File: src/rtl/la_obuf_seq.sv
// Output buffer front-end: registered pad data plus an enable sequencer that keeps
// pads tristated for a settle window around every enable and drive reconfiguration.
module la_obuf_seq #(
    parameter     PROP   = "DEFAULT",
    parameter int N      = 8,
    parameter int CFGW   = 4,
    parameter int CFGRST = 0,
    parameter int SETTLE = 4
) (
    input  logic            clk,
    input  logic            nreset,
    input  logic [N-1:0]    in,
    input  logic            oe,
    input  logic [CFGW-1:0] cfg,
    input  logic            cfg_valid,
    output logic            cfg_ready,
    output logic [N-1:0]    z,
    output logic [N-1:0]    zoe,
    output logic [CFGW-1:0] zcfg,
    output logic            busy
);

    localparam int            CW       = $clog2(SETTLE + 1);
    localparam logic [CW-1:0] SETTLE_C = CW'(SETTLE);
    localparam logic [CW-1:0] ONE_C    = CW'(1);
    localparam logic [CFGW-1:0] CFGRST_C = CFGW'(CFGRST);

    typedef enum logic [1:0] {
        OFF  = 2'd0,
        PRE  = 2'd1,
        ON   = 2'd2,
        HOLD = 2'd3
    } state_t;

    state_t          state_reg, state_next;
    logic [CW-1:0]   cnt_reg, cnt_next;
    logic [CFGW-1:0] zcfg_reg, zcfg_next;
    logic [CFGW-1:0] pend_reg, pend_next;
    logic [N-1:0]    z_reg;
    logic            drive_reg, drive_next;

    // The pad library consumes PROP; the RTL has no behaviour tied to it.
    if (PROP == "DEFAULT") begin : g_prop_default
    end else begin : g_prop_custom
    end

    always_ff @(posedge clk or negedge nreset) begin
        if (!nreset) begin
            state_reg <= OFF;
            cnt_reg   <= '0;
            zcfg_reg  <= CFGRST_C;
            pend_reg  <= CFGRST_C;
            z_reg     <= '0;
            drive_reg <= 1'b0;
        end else begin
            state_reg <= state_next;
            cnt_reg   <= cnt_next;
            zcfg_reg  <= zcfg_next;
            pend_reg  <= pend_next;
            z_reg     <= in;
            drive_reg <= drive_next;
        end
    end

    always_comb begin
        state_next = state_reg;
        cnt_next   = cnt_reg;
        zcfg_next  = zcfg_reg;
        pend_next  = pend_reg;
        unique case (state_reg)
            OFF: begin
                if (cfg_valid)
                    zcfg_next = cfg;
                if (oe) begin
                    state_next = PRE;
                    cnt_next   = SETTLE_C;
                end
            end
            PRE: begin
                if (!oe) begin
                    state_next = OFF;
                    cnt_next   = '0;
                end else if (cnt_reg <= ONE_C) begin
                    state_next = ON;
                    cnt_next   = '0;
                end else begin
                    cnt_next = cnt_reg - ONE_C;
                end
            end
            ON: begin
                if (!oe) begin
                    state_next = OFF;
                end else if (cfg_valid) begin
                    state_next = HOLD;
                    pend_next  = cfg;
                end
            end
            HOLD: begin
                // Pads were released on the previous edge, so the new drive word is safe now.
                zcfg_next  = pend_reg;
                state_next = PRE;
                cnt_next   = SETTLE_C;
            end
            default: begin
                state_next = OFF;
                cnt_next   = '0;
            end
        endcase
    end

    // Enable is registered from the next state so zoe comes straight off a flop.
    assign drive_next = (state_next == ON);

    assign cfg_ready = (state_reg == OFF) | ((state_reg == ON) & oe);
    assign busy      = (state_reg == PRE) | (state_reg == HOLD);
    assign z         = z_reg;
    assign zcfg      = zcfg_reg;

    for (genvar gi = 0; gi < N; gi++) begin : g_zoe
        assign zoe[gi] = drive_reg;
    end

endmodule

File: config.mk
export PLATFORM = ihp-sg13g2
export DESIGN_NAME = la_obuf_seq
export DESIGN_NICKNAME = d
export VERILOG_FILES = /design/src/rtl/la_obuf_seq.sv
export SDC_FILE = /design/constraint.sdc
export NUM_CORES = 1
export LEC_CHECK = 0
export ABC_CLOCK_PERIOD_IN_PS = 1300
export BUFFER_PORTS_ARGS = -buffer_cell sg13g2_buf_4
export CAP_MARGIN = 20
export CORE_AREA = 20 20 83 86
export CTS_BUF_LIST = sg13g2_buf_4
export DETAILED_ROUTE_END_ITERATION = 10
export DIE_AREA = 0 0 103 106
export PLACE_DENSITY = 0.78
export SYNTH_ARGS = -nofsm -noshare
export SYNTH_HDL_FRONTEND = slang
export SYNTH_SLANG_ARGS = --single-unit
File: constraint.sdc
create_clock -name clk -period 1.3 [get_ports clk]
set_input_delay 0 -clock clk [delete_from_list [all_inputs] [get_ports clk]]
set_output_delay 0 -clock clk [all_outputs]
set_load 0.01 [all_outputs]
==> impl_metrics.py, run 1 <==
metrics = {
    "finish": {
        "area_growth_syn_to_layout_pct": 40.91,
        "largest_register_ffs": 8,
        "diodes": 0,
        "multiInputGateArea_um2": 557.0,
        "nets": 143,
        "layout.area.seq_um2": 1078,
        "fill_cells": 169,
        "layout-drive-gt1-share_pct": 35.43,
    },
    "sta": {
        "fin_crit_ns": 0.9192,
        "setup_tns_ns": 0,
        "max_freq_ghz": 1.088,
        "setup-violations-final": 0,
        "drv_fanout": 0,
        "rsz0062_at_grt": "no",
        "worst_pin_slew_ns": 0.2156,
        "hold_viol_final": 0,
        "period_share_pct": 70.71,
        "clock_skew_ns": 0.004278,
        "drv_slew": 0,
        "max_slew_margin_pct": 91.40,
    },
    "pwr": {
        "clkPwrFrac_pct": 14.5,
        "switching_share_pct": 19.83,
        "p_int_mw": 1.570,
        "p_seq_share_pct": 61.7,
        "pwr-share-comb_pct": 23.8,
        "switchingPower_mw": 0.3885,
        "p_total_mw": 1.959,
        "leakagePower_nw": 106.4,
        "ir_drop_uv": 5793,
        "power.density_nw_per_um2": 795.5,
    },
    "outcome": {
        "status": "finished clean",
    },
    "clocking": {
        "cts_max_path_buffers": 2,
        "clkTransAtPathRegs_ns": 0.04,
        "htree_levels": 2,
        "cts_resized": 0,
        "cts_sinks": 22,
        "cts_root_buf": "buf_4",
        "clk_latency_ns": 0.19,
        "holdBufCountCts": 9,
        "numCtsBuffers": 5,
        "cts_tree": "done",
        "cts_setup_buffers": 0,
    },
    "floorplanning": {
        "die_area_um2": 10920,
        "tap_cells": 0,
        "core_um2": 3774,
        "die_x_um": 103,
        "ios": 38,
        "fp-row-count": 16,
        "start_util_pct": 46.30,
        "die_h_um": 106,
    },
    "logic_synthesis": {
        "netlist.top_cell.by_area": "dfrbpq_1",
        "synth_top_area_share_pct": 61.68,
        "netlist_instances": 80,
        "ys_seq_elements": 22,
        "synth_top_cells_by_count": "22 x dfrbpq_1, 16 x mux2_1, 8 x buf_1",
        "synth_area_um2": 1747,
        "synthFlopType": "dfrbpq_1",
        "yosys-top-cells-area": "dfrbpq_1 62%, mux2_1 17%, buf_1 3.3%",
        "ys_types": 20,
        "seq_area_frac_synth_pct": 61.68,
        "syn-num-nets": 96,
        "syn_avg_cell_area_um2": 21.84,
        "synth.most_common_cell": "dfrbpq_1",
        "ys_warn_count": 1,
    },
    "worst_setup_path": {
        "worstPathArrival_ns": 0.99,
        "startpoint_type": "flop",
        "rr_startpoint": "state_reg[1]",
        "critPathKind": "flop to flop",
        "cp_max_fo": 7,
        "worst-r2r-cell-count": 3,
        "cp-end-kind": "flop",
        "critPathRequiredTime_ns": 1.37,
        "r2r-end": "pend_reg[1]",
        "reg2reg_setup_slack_ns": 0.38,
    },
    "placed_design": {
        "hpwl_mm": 2.515,
        "port_buffers": 37,
        "gp_congestion": 0.5358,
    },
    "job": {
        "drv_cap": 0,
    },
    "detailed_routing": {
        "wl_per_cell_um": 25.30,
        "drt_wl_total_mm": 3.213,
        "vias": 709,
        "drc_errors": 0,
        "ant_nets": 0,
        "drt_iter0_markers": 38,
        "via_per_inst": 5.583,
        "first_pass_iters": 4,
    },
    "grt": {
        "grt_pass1_wl_mm": 5.011,
        "antenna_found_initial": 0,
        "grtUsageTotal_pct": 4.344,
        "grt_max_degree": 9,
        "grt_pass1_vias": 769,
        "grt.overflow.total": 0,
    },
    "worst_hold_path": {
        "hold_class": "input pin to async pin",
    },
}
kinds of logic after synthesis:
| group | count (synthesis) | share of synthesized area, % |
|---|---|---|
| flip-flops | 22 | 61.68 |
| AO/OA/AOI/OAI | 10 | 5.917 |
| AND/OR/NAND/NOR | 17 | 9.346 |
| buffers and inverters | 15 | 6.438 |
| multiplexers | 16 | 16.62 |
through the flow:
| step | hold slack (ns) | cells | setup WS, ns | util (%) | instance area [µm²] |
|---|---|---|---|---|---|
| after floorplan | 0.03223 | 80 | 0.5341 | - | 1747 |
| after global placement | 0.09201 | 111 | 0.4222 | 59.13 | 2232 |
| after detailed placement | 0.09189 | 111 | 0.3988 | 59.13 | 2232 |
| after CTS | 0.004015 | 127 | 0.3818 | 65.24 | 2462 |
| after global routing | 0.0007080 | 127 | 0.3367 | 65.24 | 2462 |
| final | 0.007326 | 127 | 0.3808 | 65.24 | 2462 |
layer usage:
metal | global-route usage [%] | wire length, µm | up-vias
Metal2 | 12.14 | 1838 | 320
Metal3 | 6.024 | 1338 | 10
Metal5 | 0 | 0 | -
Metal1 | - | - | 379
Metal4 | 0.1839 | 36 | 0
worst max-delay path, stage by stage (launching register included):
cell and delay [ns]:
dfrbpq_1 0.27, nor2b_2 0.15, and3_1 0.20, mux2_1 0.18
power groups by stage:
stage          logic, mW  registers (mW)  clock network, mW
2_1_floorplan      0.249            1.20                  0
3_3_place_gp       0.443            1.22                  0
3_5_place_dp       0.452            1.22                  0
4_1_cts            0.469            1.21              0.294
5_1_grt            0.510            1.23              0.316
6_report           0.466            1.21              0.284
final cells by class:
type,count,share of cell area [%]
clock buffer,5,2.948
clock inverter,2,0.4422
inverter,4,0.8843
multi-input combinational,43,22.62
sequential,22,43.77
timing repair buffer,51,29.33
how the worst max path moves through the flow:
stage	to	slack [ns]	startpoint	cells after the start
finish	pend_reg[1]	0.38	state_reg[1]	3
global route	pend_reg[0]	0.34	state_reg[1]	3
CTS	pend_reg[1]	0.38	state_reg[1]	3
detailed placement	pend_reg[0]	0.40	state_reg[1]	3
global placement	pend_reg[1]	0.42	state_reg[1]	3
floorplan	pend_reg[0]	0.53	state_reg[1]	4
cells in the final DEF (no fill, tap or decap), types with 2 or more instances in the layout:
cell type	instances
buf_4	42
dfrbpq_1	22
mux2_1	16
dlygate4sd3_1	9
inv_1	6
nor2_1	4
buf_1	4
o21ai_1	3
a21o_1	3
nand3_1	3
a21oi_1	3
nand2b_1	2
nand4_1	2
No activity file was read; power rests on OpenSTA's default activity.
==> inputs of run 2 (changes only) <==
--- a/config.mk
+++ b/config.mk
@@ -5,14 +5,14 @@
 export SDC_FILE = /design/constraint.sdc
 export NUM_CORES = 1
 export LEC_CHECK = 0
-export ABC_CLOCK_PERIOD_IN_PS = 1300
+export ABC_CLOCK_PERIOD_IN_PS = 800
 export BUFFER_PORTS_ARGS = -buffer_cell sg13g2_buf_4
 export CAP_MARGIN = 20
 export CORE_AREA = 20 20 83 86
 export CTS_BUF_LIST = sg13g2_buf_4
 export DETAILED_ROUTE_END_ITERATION = 10
 export DIE_AREA = 0 0 103 106
-export PLACE_DENSITY = 0.78
+export PLACE_DENSITY = 0.81
 export SYNTH_ARGS = -nofsm -noshare
 export SYNTH_HDL_FRONTEND = slang
 export SYNTH_SLANG_ARGS = --single-unit
==> constraint.sdc (replaced) <==
create_clock -name clk -period 0.8 [get_ports clk]
set_input_delay 0 -clock clk [delete_from_list [all_inputs] [get_ports clk]]
set_output_delay 0 -clock clk [all_outputs]
set_load 0.01 [all_outputs]
==> run 2 against run 1 <==
- combinational power is 82% higher
- design area is 5.4% higher
- critical path type unchanged
- worst hold slack better by 0.0034 ns
- sequential power is 62% higher
- cell count is 7.9% higher
- clock skew hardly changed
- critical path depth stayed put
- via count is 8.9% higher
- critical endpoint is now pend_reg[3]
==> impl_metrics.py, run 2 (synthesized netlist as in run 1, its figures left out) <==
metrics = {
    "outcome": {
        "status": "finished clean",
    },
    "sta": {
        "fin_crit_ns": 0.7967,
        "period_share_pct": 99.58,
        "timing.final.ws_setup_ns": 0.003341,
        "rsz0062_at_grt": "yes",
        "max_freq_ghz": 1.255,
        "drv_fanout": 0,
        "setup-violations-final": 0,
        "drv_slew": 0,
        "hold_viol_final": 0,
        "max_slew_margin_pct": 91.01,
        "clock_skew_ns": 0.004630,
        "worst_pin_slew_ns": 0.2254,
        "holdWs_ns": 0.01077,
    },
    "detailed_routing": {
        "vias": 772,
        "via_per_inst": 5.635,
        "ant_nets": 0,
        "wl_per_cell_um": 27.01,
        "drc_errors": 0,
        "drt_wl_total_mm": 3.700,
        "drt_iter0_markers": 66,
        "first_pass_iters": 4,
    },
    "floorplanning": {
        "die_h_um": 106,
        "core_um2": 3774,
        "tap_cells": 0,
        "start_util_pct": 46.30,
        "die_x_um": 103,
        "ios": 38,
        "fp-row-count": 16,
        "die_area_um2": 10920,
    },
    "worst_setup_path": {
        "critPathKind": "flop to flop",
        "startpoint": "state_reg[1]",
        "critPathRequiredTime_ns": 0.87,
        "worstPathArrival_ns": 0.87,
        "rr_startpoint": "state_reg[1]",
        "startpoint_type": "flop",
        "cp_max_fo": 5,
        "cp-end-kind": "flop",
    },
    "finish": {
        "diodes": 0,
        "largest_register_ffs": 8,
        "layout_common_cells": "43 x buf_4, 20 x dfrbpq_1, 16 x mux2_1, 11 x dlygate4sd3_1, 8 x buf_1",
        "layout-drive-gt1-share_pct": 40.88,
        "post-route-util_pct": 68.75,
        "final_common_cell": "buf_4",
        "area_growth_syn_to_layout_pct": 48.49,
        "nets": 153,
    },
    "placed_design": {
        "pre_cts_ws_ns": -0.05186,
        "hpwl_mm": 2.873,
        "port_buffers": 37,
        "gp_congestion": 0.5489,
    },
    "pwr": {
        "ir_drop_uv": 30160,
        "power.density_nw_per_um2": 1263,
        "p_total_mw": 3.278,
        "leakagePower_nw": 101.7,
    },
    "grt": {
        "grt_pass1_vias": 820,
        "grt.overflow.total": 0,
        "grt_pass1_wl_mm": 5.608,
        "grt_max_degree": 9,
        "grtUsageTotal_pct": 4.884,
        "antenna_found_initial": 0,
    },
    "clocking": {
        "cts_max_path_buffers": 2,
        "clk_latency_ns": 0.19,
        "cts_root_buf": "buf_4",
        "cts_tree": "done",
        "clkTransAtPathRegs_ns": 0.04,
        "numCtsBuffers": 5,
        "cts_sinks": 22,
        "htree_levels": 2,
    },
    "worst_hold_path": {
        "hold_class": "input pin to flop",
        "hold_start": "cfg[3]",
    },
    "job": {
        "drv_cap": 0,
    },
}
[run 2: cell types whose count changed in the layout (fill, tap and decap cells not counted), sizes merged]
cell / delta
buf: +8
dlygate4sd3: +2
[run 2: metal layers]
metal,track usage (%),wire [µm],vias up
Metal4,1.333,276,2
Metal3,5.695,1246,33
Metal5,0,4,-
Metal2,14.02,2173,341
Metal1,-,-,396
[run 2: repair_timing]
action,in CTS,in global routing
hold buffers,8,3
endpoints found under the setup margin,8,8
endpoints found under the hold margin,8,3
resized for setup,7,6
pin swaps,1,1
setup buffers,0,2
[run 2: through the flow]
stage,setup TNS (ns),area (µm²),cells
after floorplan,0,1747,80
after global placement,0,2273,117
after detailed placement,-0.2423,2273,117
after CTS,0,2508,132
after global routing,-0.07777,2595,137
final,0,2595,137
[run 2: critical path, cell delays in order, from the launching register on]
cell and delay (ns):
dfrbpq_2 0.21, nor2b_2 0.12, and3_2 0.18, mux2_1 0.17
[run 2: area by class of cell]
class	instances	area, µm²
fill	154	1179
sequential	22	1081
timing repair buffer	61	825.6
multi-input combinational	43	582.4
clock buffer	5	72.58
inverter	4	21.77
clock inverter	2	10.89
[run 2: power by group]
group | total [mW] | switching (mW) | internal (mW)
clock | 0.471 | 0.234 | 0.238
combinational | 0.847 | 0.309 | 0.538
sequential | 1.96 | 0.135 | 1.82
[run 2: path summary, 6_finish.rpt]
kind | endpoint | cells after the start | slack [ns]
max in group asynchronous | z[2] | 2 | 0.53
min reg2reg | pend_reg[0] | 1 | 0.32
max | pend_reg[3] | 3 | 0.003
min | pend_reg[3] | 2 | 0.01
max reg2reg | pend_reg[3] | 3 | 0.003
min in group asynchronous | z[5] | 2 | 0.21
==> inputs of run 3 (changes only) <==
--- a/config.mk
+++ b/config.mk
@@ -13,6 +13,7 @@
 export DETAILED_ROUTE_END_ITERATION = 10
 export DIE_AREA = 0 0 103 106
 export PLACE_DENSITY = 0.81
+export RECOVER_POWER = 50
 export SYNTH_ARGS = -nofsm -noshare
 export SYNTH_HDL_FRONTEND = slang
 export SYNTH_SLANG_ARGS = --single-unit
==> run 3 against run 2 <==
- setup slack hardly changed
- cell count stayed put
- maximum frequency hardly changed
- largest power group unchanged
- critical endpoint is now pend_reg[2]
- critical path type unchanged
- combinational power is 0.7% lower
- clock power hardly changed
==> impl_metrics.py, run 3 (synthesized netlist as in run 1, its figures left out) <==
metrics = {
    "outcome": {
        "status": "finished clean",
    },
    "floorplanning": {
        "die_area_um2": 10920,
        "die_x_um": 103,
        "ios": 38,
        "die_h_um": 106,
        "tap_cells": 0,
        "start_util_pct": 46.30,
        "fp-row-count": 16,
        "core_um2": 3774,
    },
    "finish": {
        "post-route-cell-area_um2": 2587,
        "largest_register_ffs": 8,
        "layout-drive-gt1-share_pct": 34.31,
        "layout_common_cells": "34 x buf_4, 20 x dfrbpq_1, 16 x mux2_1, 11 x dlygate4sd3_1, 9 x buf_1",
        "diodes": 0,
        "area_growth_syn_to_layout_pct": 48.08,
        "fill_cells": 155,
        "final_common_cell": "buf_4",
        "nets": 153,
    },
    "placed_design": {
        "gp_congestion": 0.5489,
        "place_area_um2": 2273,
        "hpwl_mm": 2.873,
        "port_buffers": 37,
    },
    "grt": {
        "grt_pass1_wl_mm": 5.608,
        "grt_pass1_vias": 820,
        "grt_max_degree": 9,
        "grtUsageTotal_pct": 4.884,
        "antenna_found_initial": 0,
        "grt.overflow.total": 0,
    },
    "clocking": {
        "htree_levels": 2,
        "clk_latency_ns": 0.19,
        "cts_tree": "done",
        "cts_sinks": 22,
        "cts_root_buf": "buf_4",
        "numCtsBuffers": 5,
        "clkTransAtPathRegs_ns": 0.04,
        "cts_max_path_buffers": 2,
    },
    "sta": {
        "drv_slew": 0,
        "fin_crit_ns": 0.7966,
        "period_share_pct": 99.58,
        "clock_skew_ns": 0.004541,
        "setup-violations-final": 0,
        "max_freq_ghz": 1.255,
        "hold_viol_final": 0,
        "max_slew_margin_pct": 90.97,
        "worst_pin_slew_ns": 0.2265,
        "holdWs_ns": 0.01022,
        "rsz0062_at_grt": "yes",
        "drv_fanout": 0,
    },
    "worst_setup_path": {
        "worstPathArrival_ns": 0.87,
        "cp-end-kind": "flop",
        "startpoint_type": "flop",
        "cp_max_fo": 5,
        "critPathMaxStageDelay_ns": 0.21,
        "critPathRequiredTime_ns": 0.88,
        "path_cells": "nor2b_2, and3_2, mux2_1",
        "critPathBufInv": 0,
        "cp_top_family": "simple AND/OR/NAND/NOR gates",
        "critPathKind": "flop to flop",
        "cp_slowest_cell": "dfrbpq_2",
    },
    "detailed_routing": {
        "via_per_inst": 5.657,
        "vias": 775,
        "ant_nets": 0,
        "drt_wl_total_mm": 3.737,
        "first_pass_iters": 4,
        "drc_errors": 0,
        "wl_per_cell_um": 27.28,
        "drt_iter0_markers": 73,
    },
    "pwr": {
        "leakagePower_nw": 100.7,
        "power.density_nw_per_um2": 1265,
        "ir_drop_uv": 30390,
    },
    "worst_hold_path": {
        "hold_class": "input pin to flop",
    },
    "job": {
        "drv_cap": 0,
    },
}
run 3: cell count changes in the layout (fill, tap and decap cells not counted):
cell | previous run | this run
dlygate4sd2_1 | 0 | 8
buf_4 | 43 | 34
buf_1 | 8 | 9
run 3: layer usage:
metal / wire, µm / global-route usage, % / vias up
Metal4: 277 / 1.333 / 0
Metal2: 2189 / 14.02 / 345
Metal3: 1270 / 5.695 / 34
Metal1: - / - / 396
Metal5: 0 / 0 / -
run 3: metrics by stage:
step / power, mW / util, % / TNS (ns) / setup WS, ns / std cells
after floorplan: 2.361 / - / 0 / 0.03406 / 80
final: 3.273 / 68.56 / 0 / 0.003398 / 137
after global routing: 3.433 / 68.56 / -0.07777 / -0.02527 / 137
after CTS: 3.269 / 66.44 / 0 / 0.008692 / 132
after detailed placement: 2.755 / 60.24 / -0.2423 / -0.05186 / 117
after global placement: 2.716 / 60.24 / 0 / 0.01154 / 117
run 3: layout make-up:
class / instances / area (µm²) / area share (%)
Clock buffer: 5 / 72.58 / 2.805
Sequential cell: 22 / 1081 / 41.80
Multi-Input combinational cell: 43 / 582.4 / 22.51
Timing Repair Buffer: 61 / 818.3 / 31.63
Inverter: 4 / 21.77 / 0.8415
Clock inverter: 2 / 10.89 / 0.4208
run 3: power by group:
| part | switching [mW] | internal [mW] | total (mW) |
|---|---|---|---|
| combinational | 0.308 | 0.533 | 0.841 |
| sequential | 0.135 | 1.82 | 1.96 |
| clock | 0.235 | 0.238 | 0.473 |
| total | 0.678 | 2.60 | 3.27 |
run 3: repair_timing:
item | in CTS | in global routing
hold buffers | 8 | 3
endpoints found under the hold margin | 8 | 3
endpoints found under the setup margin | 8 | 8
pin swaps | 1 | 1
gates resized for setup | 7 | 6
setup buffers | 0 | 2
run 3: path summary, 6_finish.rpt:
| kind | from | endpoint | slack, ns | depth (start not counted) |
|---|---|---|---|---|
| hold / removal | cfg[3] | pend_reg[3] | 0.01 | 2 |
| setup / recovery | state_reg[1] | pend_reg[2] | 0.003 | 3 |
| max in group asynchronous | nreset | z[2] | 0.51 | 2 |
| setup reg to reg | state_reg[1] | pend_reg[2] | 0.003 | 3 |
| hold reg to reg | pend_reg[0] | pend_reg[0] | 0.32 | 1 |
| min in group asynchronous | nreset | z[5] | 0.23 | 2 |
